===== src/rtl/jsilicon_pkg.sv =====
// Shared types and constants for the UART result arbiter.
package jsilicon_pkg;

  typedef enum logic [2:0] {
    IDLE,
    ARB,
    SEND,
    GAP,
    WAIT
  } arb_state_t;

  localparam logic [7:0] TAG_BASE   = 8'hA0;
  localparam logic       REQ_MANUAL = 1'b0;
  localparam logic       REQ_CPU    = 1'b1;

endpackage


===== src/rtl/uart_arbiter_req_buffer.sv =====
// One-entry valid/ready holding register; clear_i frees the slot once the arbiter has taken the word.
module req_buffer #(
  parameter int unsigned WORD_W = 16
) (
  input  logic              clock,
  input  logic              reset,
  input  logic              ena,
  input  logic              valid_i,
  input  logic [WORD_W-1:0] data_i,
  output logic              ready_o,
  input  logic              clear_i,
  output logic              full_o,
  output logic [WORD_W-1:0] data_o
);

  logic              full_q;
  logic [WORD_W-1:0] data_q;

  assign ready_o = ena & ~full_q;
  assign full_o  = full_q;
  assign data_o  = data_q;

  always_ff @(posedge clock or posedge reset) begin
    if (reset) begin
      full_q <= 1'b0;
      data_q <= '0;
    end else if (ena) begin
      if (valid_i && ready_o) begin
        full_q <= 1'b1;
        data_q <= data_i;
      end else if (clear_i) begin
        full_q <= 1'b0;
      end
    end
  end

endmodule


===== src/rtl/uart_arbiter.sv =====
// Round-robin arbiter sharing one UART TX between two word producers, bytes sent LSB first.
// Optional UART_ARB_TAG_EN prefixes each word with a source tag byte (TAG_BASE | owner).
module uart_arbiter
  import jsilicon_pkg::*;
#(
  parameter int unsigned WORD_W = 16
) (
  input  logic              clock,
  input  logic              reset,
  input  logic              ena,
  input  logic              req0_valid,
  input  logic [WORD_W-1:0] req0_data,
  output logic              req0_ready,
  input  logic              req1_valid,
  input  logic [WORD_W-1:0] req1_data,
  output logic              req1_ready,
  output logic              tx_start,
  output logic [7:0]        tx_data,
  input  logic              tx_busy,
  output logic              active,
  output logic              owner
);

  localparam int unsigned NBYTES  = WORD_W / 8;
`ifdef UART_ARB_TAG_EN
  localparam int unsigned NB_TOT  = NBYTES + 1;
  localparam int unsigned SHIFT_W = WORD_W + 8;
`else
  localparam int unsigned NB_TOT  = NBYTES;
  localparam int unsigned SHIFT_W = WORD_W;
`endif
  localparam int unsigned CNT_W   = $clog2(NB_TOT + 1);

  arb_state_t         state_q, state_d;
  logic               rr_q, rr_d;
  logic               owner_q, owner_d;
  logic               active_q, active_d;
  logic               tx_start_q, tx_start_d;
  logic [7:0]         tx_data_q, tx_data_d;
  logic [CNT_W-1:0]   cnt_q, cnt_d;
  logic [SHIFT_W-1:0] shift_q, shift_d;

  logic              buf0_full, buf1_full;
  logic [WORD_W-1:0] buf0_data, buf1_data;
  logic              clr0, clr1;
  logic              win;
  logic [WORD_W-1:0] win_word;

  req_buffer #(.WORD_W(WORD_W)) u_buf0 (
    .clock(clock), .reset(reset), .ena(ena),
    .valid_i(req0_valid), .data_i(req0_data), .ready_o(req0_ready),
    .clear_i(clr0), .full_o(buf0_full), .data_o(buf0_data)
  );

  req_buffer #(.WORD_W(WORD_W)) u_buf1 (
    .clock(clock), .reset(reset), .ena(ena),
    .valid_i(req1_valid), .data_i(req1_data), .ready_o(req1_ready),
    .clear_i(clr1), .full_o(buf1_full), .data_o(buf1_data)
  );

  // On contention the source not served last time wins.
  assign win      = (buf0_full && buf1_full) ? ~rr_q : buf1_full;
  assign win_word = (win == REQ_CPU) ? buf1_data : buf0_data;

  always_comb begin
    state_d    = state_q;
    rr_d       = rr_q;
    owner_d    = owner_q;
    active_d   = active_q;
    tx_start_d = 1'b0;
    tx_data_d  = tx_data_q;
    cnt_d      = cnt_q;
    shift_d    = shift_q;
    clr0       = 1'b0;
    clr1       = 1'b0;
    case (state_q)
      IDLE: begin
        // Incoming captures count too, so a new word reaches ARB on the following cycle.
        if (buf0_full || buf1_full || (req0_valid && req0_ready) || (req1_valid && req1_ready))
          state_d = ARB;
      end
      ARB: begin
`ifdef UART_ARB_TAG_EN
        shift_d = {win_word, TAG_BASE | 8'(win)};
`else
        shift_d = win_word;
`endif
        clr0     = (win == REQ_MANUAL);
        clr1     = (win == REQ_CPU);
        owner_d  = win;
        rr_d     = win;
        active_d = 1'b1;
        cnt_d    = '0;
        state_d  = SEND;
      end
      SEND: begin
        if (!tx_busy) begin
          tx_start_d = 1'b1;
          tx_data_d  = shift_q[7:0];
          state_d    = GAP;
        end
      end
      GAP: state_d = WAIT;
      WAIT: begin
        if (!tx_busy) begin
          if (cnt_q < CNT_W'(NB_TOT - 1)) begin
            shift_d = shift_q >> 8;
            cnt_d   = cnt_q + CNT_W'(1);
            state_d = SEND;
          end else begin
            active_d = 1'b0;
            state_d  = IDLE;
          end
        end
      end
      default: state_d = IDLE;
    endcase
  end

  always_ff @(posedge clock or posedge reset) begin
    if (reset) begin
      state_q    <= IDLE;
      rr_q       <= 1'b0;
      owner_q    <= 1'b0;
      active_q   <= 1'b0;
      tx_start_q <= 1'b0;
      tx_data_q  <= 8'h00;
      cnt_q      <= '0;
      shift_q    <= '0;
    end else if (ena) begin
      state_q    <= state_d;
      rr_q       <= rr_d;
      owner_q    <= owner_d;
      active_q   <= active_d;
      tx_start_q <= tx_start_d;
      tx_data_q  <= tx_data_d;
      cnt_q      <= cnt_d;
      shift_q    <= shift_d;
    end else begin
      tx_start_q <= 1'b0;
    end
  end

  assign tx_start = tx_start_q & ena;
  assign tx_data  = tx_data_q;
  assign active   = active_q;
  assign owner    = owner_q;

endmodule


===== config.mk =====
export PLATFORM = ihp-sg13g2
export DESIGN_NAME = uart_arbiter
export DESIGN_NICKNAME = d
export VERILOG_FILES = /design/src/rtl/jsilicon_pkg.sv /design/src/rtl/uart_arbiter_req_buffer.sv /design/src/rtl/uart_arbiter.sv
export SDC_FILE = /design/constraint.sdc
export NUM_CORES = 1
export LEC_CHECK = 0
export BUFFER_PORTS_ARGS = -buffer_cell sg13g2_buf_4
export CORE_MARGIN = 24
export CORE_UTILIZATION = 47
export CTS_CLUSTER_SIZE = 7
export DETAILED_ROUTE_END_ITERATION = 10
export PLACE_DENSITY = 0.67
export REMOVE_ABC_BUFFERS = 1
export SLEW_MARGIN = 10
export SYNTH_ARGS = -nofsm -noshare
export SYNTH_HDL_FRONTEND = slang
export SYNTH_SLANG_ARGS = --single-unit

===== constraint.sdc =====
create_clock -name clock -period 5.6 [get_ports clock]
set_input_delay 1.68 -clock clock [delete_from_list [all_inputs] [get_ports clock]]
set_output_delay 1.68 -clock clock [all_outputs]
set_load 0.02 [all_outputs]

==> out/results.txt, run 1 <==
status - finished with violations
failing checks - fanout limit
setup TNS - 0 ns
gr usage total - 5.54%
Routed WL per cell - 27.0 um
cell-internal power - 1410 uW
Yosys warning count - 1
post-route insts no fill - 347
Pre-Repair DR Iteration Count - 4
TritonCTS buffer count - 17
RSZ-0062 raised after global routing - no
first-pass GRT wire length - 14900 um
final wirelength - 9360 um
critical path arrival - 2.10 ns
WP data required - 3.92 ns
post-synth top area cell - dfrbpq_1
area grow syn2layout - 19.3%
sw power - 424 uW
R2R setup slack - 4.29 ns
Setup Buffers After CTS - 0
Die W - 157 um
Clk Tree Root Cell - buf_4
post-CTS sizing - 0
power density over cell area - 274 mW/mm^2
period utilization - 67.6%
Slew Limit Fails - 0
number of max-fanout violations in the final report - 1
# rows - 28
Net Sw Frac - 23.2%
IO Pins - 51
Synth Flop Type - dfrbpq_1
clk slew on worst S/H paths - 0.03 ns
initial core utilization - 48.6%
drt via density - 6.02
Final Skew - 0.00257 ns
Slew headroom - 85.3%
share of power burned in registers - 56.0%
fraction of layout cells with a size suffix above 1 - 19.9%
final setup fails - 0
TritonCTS clock tree - built
vias in the first global route - 2309
clk buf depth - 2
residual DRC count - 0
port bufs - 50
Synth Instances - 254
Post-Syn Area per Cell - 22.1 sq um
Die Area - 0.0247 sq mm
top cells by area, synth - dfrbpq_1, mux2_1, a22oi_1, o21ai_1, buf_8
Hold Crit Class - reg -> reg
Final HPWL DP - 7410 um
Synth top area share - 57.7%
worst-case vdd ir drop - 0.00235 V
ANT cells - 0
clock power share - 19.4%
Antenna Nets Post-Route - 0
Synth Cell Area - 0.00560 sq mm
Critical Path Fanout Max - 6
register area share after synthesis - 57.7%
Clock Sinks - 66
total grt overflow - 0
vias - 2089
combinational share of power - 24.6%
Leakage Power - 0.350 uW
Critical Setup Path Class - in -> out
Worst Setup End Kind - output port
# hold bufs at CTS - 0
CORE AREA - 0.0115 sq mm
dpl cells - 316
Tmin final - 3.78 ns
fillers - 608
most numerous cell in the Yosys netlist - dfrbpq_1
initial antenna violation count - 0
Die H - 157 um
Worst setup SP type - input port
fmax - 264 MHz
Placer Congestion - 0.474
Starting DRT DRC Count - 126
n_taps - 0
Synth cell types - 24
H-tree Lvls - 4
commonest cells in the netlist - dfrbpq_1, mux2_1, o21ai_1, a22oi_1, inv_1
largest net degree at the start of global routing - 17
Yosys reg bits - 66
Clock Latency Late Sink - 0.33 ns
Final Hold Fails - 0
fin nets - 373
maxcap violations - 0
Least-Margin Pin Slew - 0.369 ns
stage by stage:
step | cell area [sq um] | power, uW | setup WS (ns) | util (%) | hold WS [ns]
floorplan | 5280 | 1320 | 2.01 | - | 0.266
global placement | 6220 | 1470 | 1.85 | 53.9 | 0.284
detailed placement | 6220 | 1490 | 1.81 | 53.9 | 0.285
CTS | 6680 | 1840 | 1.81 | 58.0 | 0.296
global route | 6680 | 1930 | 1.77 | 58.0 | 0.314
finish | 6680 | 1830 | 1.82 | 58.0 | 0.295
cell families after synthesis:
group	Yosys count	share of synthesized area, %
flip-flops	66	57.7
multiplexers	58	18.8
AO/OA/AOI/OAI	52	9.09
AND/OR/NAND/NOR	45	7.06
buffers and inverters	33	7.32
sequential cells by signal (all words and copies together) (netlist names):
signal,flops
u_buf1.data_o,16
state_q,3
u_buf0.data_o,16
tx_start_q,1
owner,1
cnt_q,2
u_buf1.full_o,1
shift_q,16
tx_data,8
u_buf0.full_o,1
active,1
worst max-delay path, cell delays in order:
cell and delay [ns]:
buf_4 0.08, inv_1 0.09, nor2_1 0.11, buf_4 0.14
area by class of cell:
type | count | area [sq um] | share of cell area, %
sequential | 66 | 3230 | 48.4
clock buffer | 17 | 392 | 5.86
clock inverter | 14 | 76.2 | 1.14
multi-input combinational | 155 | 1960 | 29.3
timing repair buffer | 79 | 936 | 14.0
inverter | 16 | 87.1 | 1.30
layout by cell type (no fill, tap or decap), drive strengths merged:
cell type  count
nor2           9
buf           96
nor2b          1
nand3b         1
a22oi         19
a21oi         10
o21ai         22
and2          12
nand3          8
dfrbpq        66
mux2          58
inv           30
a21o           1
nand2          6
nand2b         3
nor3           1
nor4           3
nand4          1
final timing paths:
path | startpoint | end | depth (start not counted)
min | cnt_q[1]$_DFFE_PP0P_ | cnt_q[1]$_DFFE_PP0P_ | 1
min in group asynchronous | reset | u_buf1.data_o[6]$_DFFE_PP0P_ | 2
max in group asynchronous | reset | tx_data[5]$_DFFE_PP0P_ | 6
max | ena | req1_ready | 4
min reg2reg | cnt_q[1]$_DFFE_PP0P_ | cnt_q[1]$_DFFE_PP0P_ | 1
max reg2reg | state_q[1]$_DFFE_PP0P_ | shift_q[7]$_DFFE_PP0P_ | 7
power groups by stage:
stage / Sequential, uW / Combinational [uW] / Clock, uW
floorplan: 1020 / 297 / 0
detailed placement: 1040 / 451 / 0
finish: 1030 / 451 / 354
global route: 1050 / 499 / 383
global placement: 1030 / 441 / 0
CTS: 1030 / 452 / 360
per-layer routing:
layer   vias to the layer above  global-route usage [%]  routed length (um)
Metal3                       22                    9.02                4260
Metal5                        -                       0                   0
Metal1                     1124                       -                   -
Metal2                      943                    13.7                4980
Metal4                        0                       0                 123
No activity file was read; power rests on OpenSTA's default activity.
==> run 2: changes to the inputs <==
--- a/config.mk
+++ b/config.mk
@@ -5,6 +5,7 @@
 export SDC_FILE = /design/constraint.sdc
 export NUM_CORES = 1
 export LEC_CHECK = 0
+export ABC_AREA = 1
 export BUFFER_PORTS_ARGS = -buffer_cell sg13g2_buf_4
 export CORE_MARGIN = 24
 export CORE_UTILIZATION = 47
==> constraint.sdc (replaced) <==
create_clock -name clock -period 3.55 [get_ports clock]
set_input_delay 1.065 -clock clock [delete_from_list [all_inputs] [get_ports clock]]
set_output_delay 1.065 -clock clock [all_outputs]
set_load 0.02 [all_outputs]
==> run 2 against run 1 <==
The run still ends with fanout limit unresolved. Via count rose by 7.3%. Area after synthesis is 1.7% lower. Non-clock buffer count stayed put. First-iteration DRC count down 4.0%. Sequential share of layout area fell by 0.69 points. Clock power grew 60%. Final cell count up 20%.
==> out/results.txt, run 2 <==
status - finished with violations
failing checks - fanout limit
Critical Path Fanout Max - 6 (unchanged)
fin nets - 442 (+18%)
setup TNS - 0 ns (unchanged)
Final Hold Fails - 0 (unchanged)
clk buf depth - 2 (unchanged)
Clock Latency Late Sink - 0.33 ns (about the same)
n_taps - 0 (unchanged)
Final Skew - 0.00283 ns (+0.000260 ns)
power density over cell area - 430 mW/mm^2 (+57%)
largest net degree at the start of global routing - 17 (unchanged)
most numerous cell in the Yosys netlist - nand2_1
commonest cells in the netlist - nand2_1, dfrbpq_1, nand3_1, o21ai_1, inv_1
cell-internal power - 2200 uW (+56%)
Synth Instances - 318 (+25%)
fraction of layout cells with a size suffix above 1 - 18.0% (-1.9 points)
Critical Setup Path Class - in -> out
vias - 2241 (+7.3%)
Net Sw Frac - 24.6% (+1.5 points)
Synth Flop Type - dfrbpq_1
IO Pins - 51 (unchanged)
final wirelength - 9360 um (about the same)
clk slew on worst S/H paths - 0.03 ns (about the same)
final setup fails - 0 (unchanged)
Slew headroom - 79.2% (-6.1 points)
maxcap violations - 0 (unchanged)
Worst Setup End Kind - output port
fmax - 399 MHz
Final HPWL DP - 7430 um (+0.34%)
TritonCTS clock tree - built
Synth Cell Area - 0.00550 sq mm (-1.7%)
Synth cell types - 21 (-13%)
port bufs - 50 (unchanged)
Slew Limit Fails - 0 (unchanged)
Routed WL per cell - 22.5 um (-17%)
register area share after synthesis - 58.7% (+1.0 points)
GR Util Metal2 - 13.8% (+0.12 points)
area grow syn2layout - 23.2%
initial core utilization - 49.9% (+1.4 points)
Leakage Power - 0.306 uW (-12%)
total grt overflow - 0 (unchanged)
initial antenna violation count - 0 (unchanged)
Clock Sinks - 66 (unchanged)
post-CTS sizing - 0 (unchanged)
period utilization - 70.7%
Setup Buffers After CTS - 0 (unchanged)
Clk Tree Root Cell - buf_4
clock power share - 19.4% (about the same)
share of power burned in registers - 54.5% (-1.5 points)
top cells by area, synth - dfrbpq_1, nand2_1, mux2_1, nand3_1, o21ai_1
critical path arrival - 1.44 ns (-0.66 ns)
Hold Crit Class - reg -> reg
Antenna Nets Post-Route - 0 (unchanged)
Synth top area share - 58.7% (+1.0 points)
Starting DRT DRC Count - 121 (-4.0%)
post-synth top area cell - dfrbpq_1
Die W - 156 um (-0.61%)
# hold bufs at CTS - 0 (unchanged)
grt peak-use layer - Metal2
residual DRC count - 0 (unchanged)
most frequent cells in the layout - nand2_1, dfrbpq_1, buf_4
vias in the first global route - 2428 (+5.2%)
number of max-fanout violations in the final report - 1 (unchanged)
Pre-Repair DR Iteration Count - 4 (unchanged)
TritonCTS buffer count - 17 (unchanged)
Least-Margin Pin Slew - 0.522 ns (+0.152 ns)
drt via density - 5.39 (-11%)
Tmin final - 2.51 ns
Metal3 Resource Use GR - 9.66% (+0.64 points)
H-tree Lvls - 4 (unchanged)
placed inst area - 0.00631 sq mm (+1.5%)
WP data required - 2.48 ns (-1.44 ns)
Worst setup SP type - input port
Yosys reg bits - 66 (unchanged)
first-pass GRT wire length - 15400 um (+3.2%)
Post-Syn Area per Cell - 17.3 sq um (-22%)
# rows - 27 (-3.6%)
RSZ-0062 raised after global routing - no
Die Area - 0.0244 sq mm (-1.2%)
worst-case vdd ir drop - 0.0144 V (+510%)
CORE AREA - 0.0110 sq mm (-4.4%)
ANT cells - 0 (unchanged)
combinational share of power - 26.1% (+1.5 points)
sw power - 718 uW (+69%)
Yosys warning count - 1 (unchanged)
Metal4 Resource Use GR - 0% (unchanged)
gr usage total - 5.76% (+0.22 points)
most common cell after layout, fill and taps aside - nand2_1
Die H - 156 um (-0.61%)
Placer Congestion - 0.514 (+8.4%)
finished layout cell area - 0.00678 sq mm (+1.4%)
[run 2: worst paths after layout]
kind / end / startpoint / cells past startpoint / slack (ns)
max: req0_ready / ena / 4 / 1.04
min: cnt_q[1]$_DFFE_PP0P_ / cnt_q[1]$_DFFE_PP0P_ / 1 / 0.28
max reg2reg: u_buf0.data_o[10]$_DFFE_PP0P_ / u_buf0.full_o$_DFFE_PP0P_ / 3 / 2.27
min reg2reg: cnt_q[1]$_DFFE_PP0P_ / cnt_q[1]$_DFFE_PP0P_ / 1 / 0.28
max in group asynchronous: u_buf1.data_o[7]$_DFFE_PP0P_ / reset / 5 / 1.75
min in group asynchronous: u_buf1.data_o[8]$_DFFE_PP0P_ / reset / 2 / 1.05
[run 2: power groups by stage]
stage / clock network, uW / registers (uW) / logic (uW)
after CTS: 575 / 1590 / 772
final: 566 / 1590 / 759
after global placement: 0 / 1600 / 751
after floorplan: 0 / 1600 / 499
after global routing: 612 / 1620 / 867
after detailed placement: 0 / 1600 / 769
[run 2: routing by layer]
metal,routed length [um],vias up,part of all wire (%)
Metal4,61,0,0.65
Metal5,0,-,0
Metal3,4400,15,47
Metal1,-,1258,-
Metal2,4900,968,52
[run 2: area by class of cell]
class                           instances  area, sq um
Fill cell                             593         4240
Sequential cell                        66         3230
Multi-Input combinational cell        212         1990
Timing Repair Buffer                   79          936
Clock buffer                           17          392
Inverter                               28          156
Clock inverter                         14         76.2
[run 2: cells by family (layout without fill, tap and decap cells)]
logic type / Yosys count / after routing / share of synthesized area, %
multiplexers: 23 / 23 / 7.58
flip-flops: 66 / 66 / 58.7
AND/OR/NAND/NOR: 159 / 159 / 23.4
AO/OA/AOI/OAI: 30 / 30 / 5.11
buffers and inverters: 40 / 138 / 5.17
[run 2: worst max-delay path, cell delays in order]
cell and delay (ns):
buf_4 0.07, inv_1 0.09, nor2_1 0.09, buf_4 0.12
[run 2: stage by stage]
step / hold WS [ns] / setup slack, ns / util (%) / power [uW] / instances
after floorplan: 0.257 / 0.934 / - / 2100 / 306
after global placement: 0.270 / 1.06 / 57.3 / 2350 / 385
after detailed placement: 0.272 / 1.04 / 57.3 / 2370 / 385
after CTS: 0.283 / 1.04 / 61.5 / 2940 / 416
after global routing: 0.292 / 1.02 / 61.5 / 3100 / 416
final: 0.281 / 1.04 / 61.5 / 2910 / 416
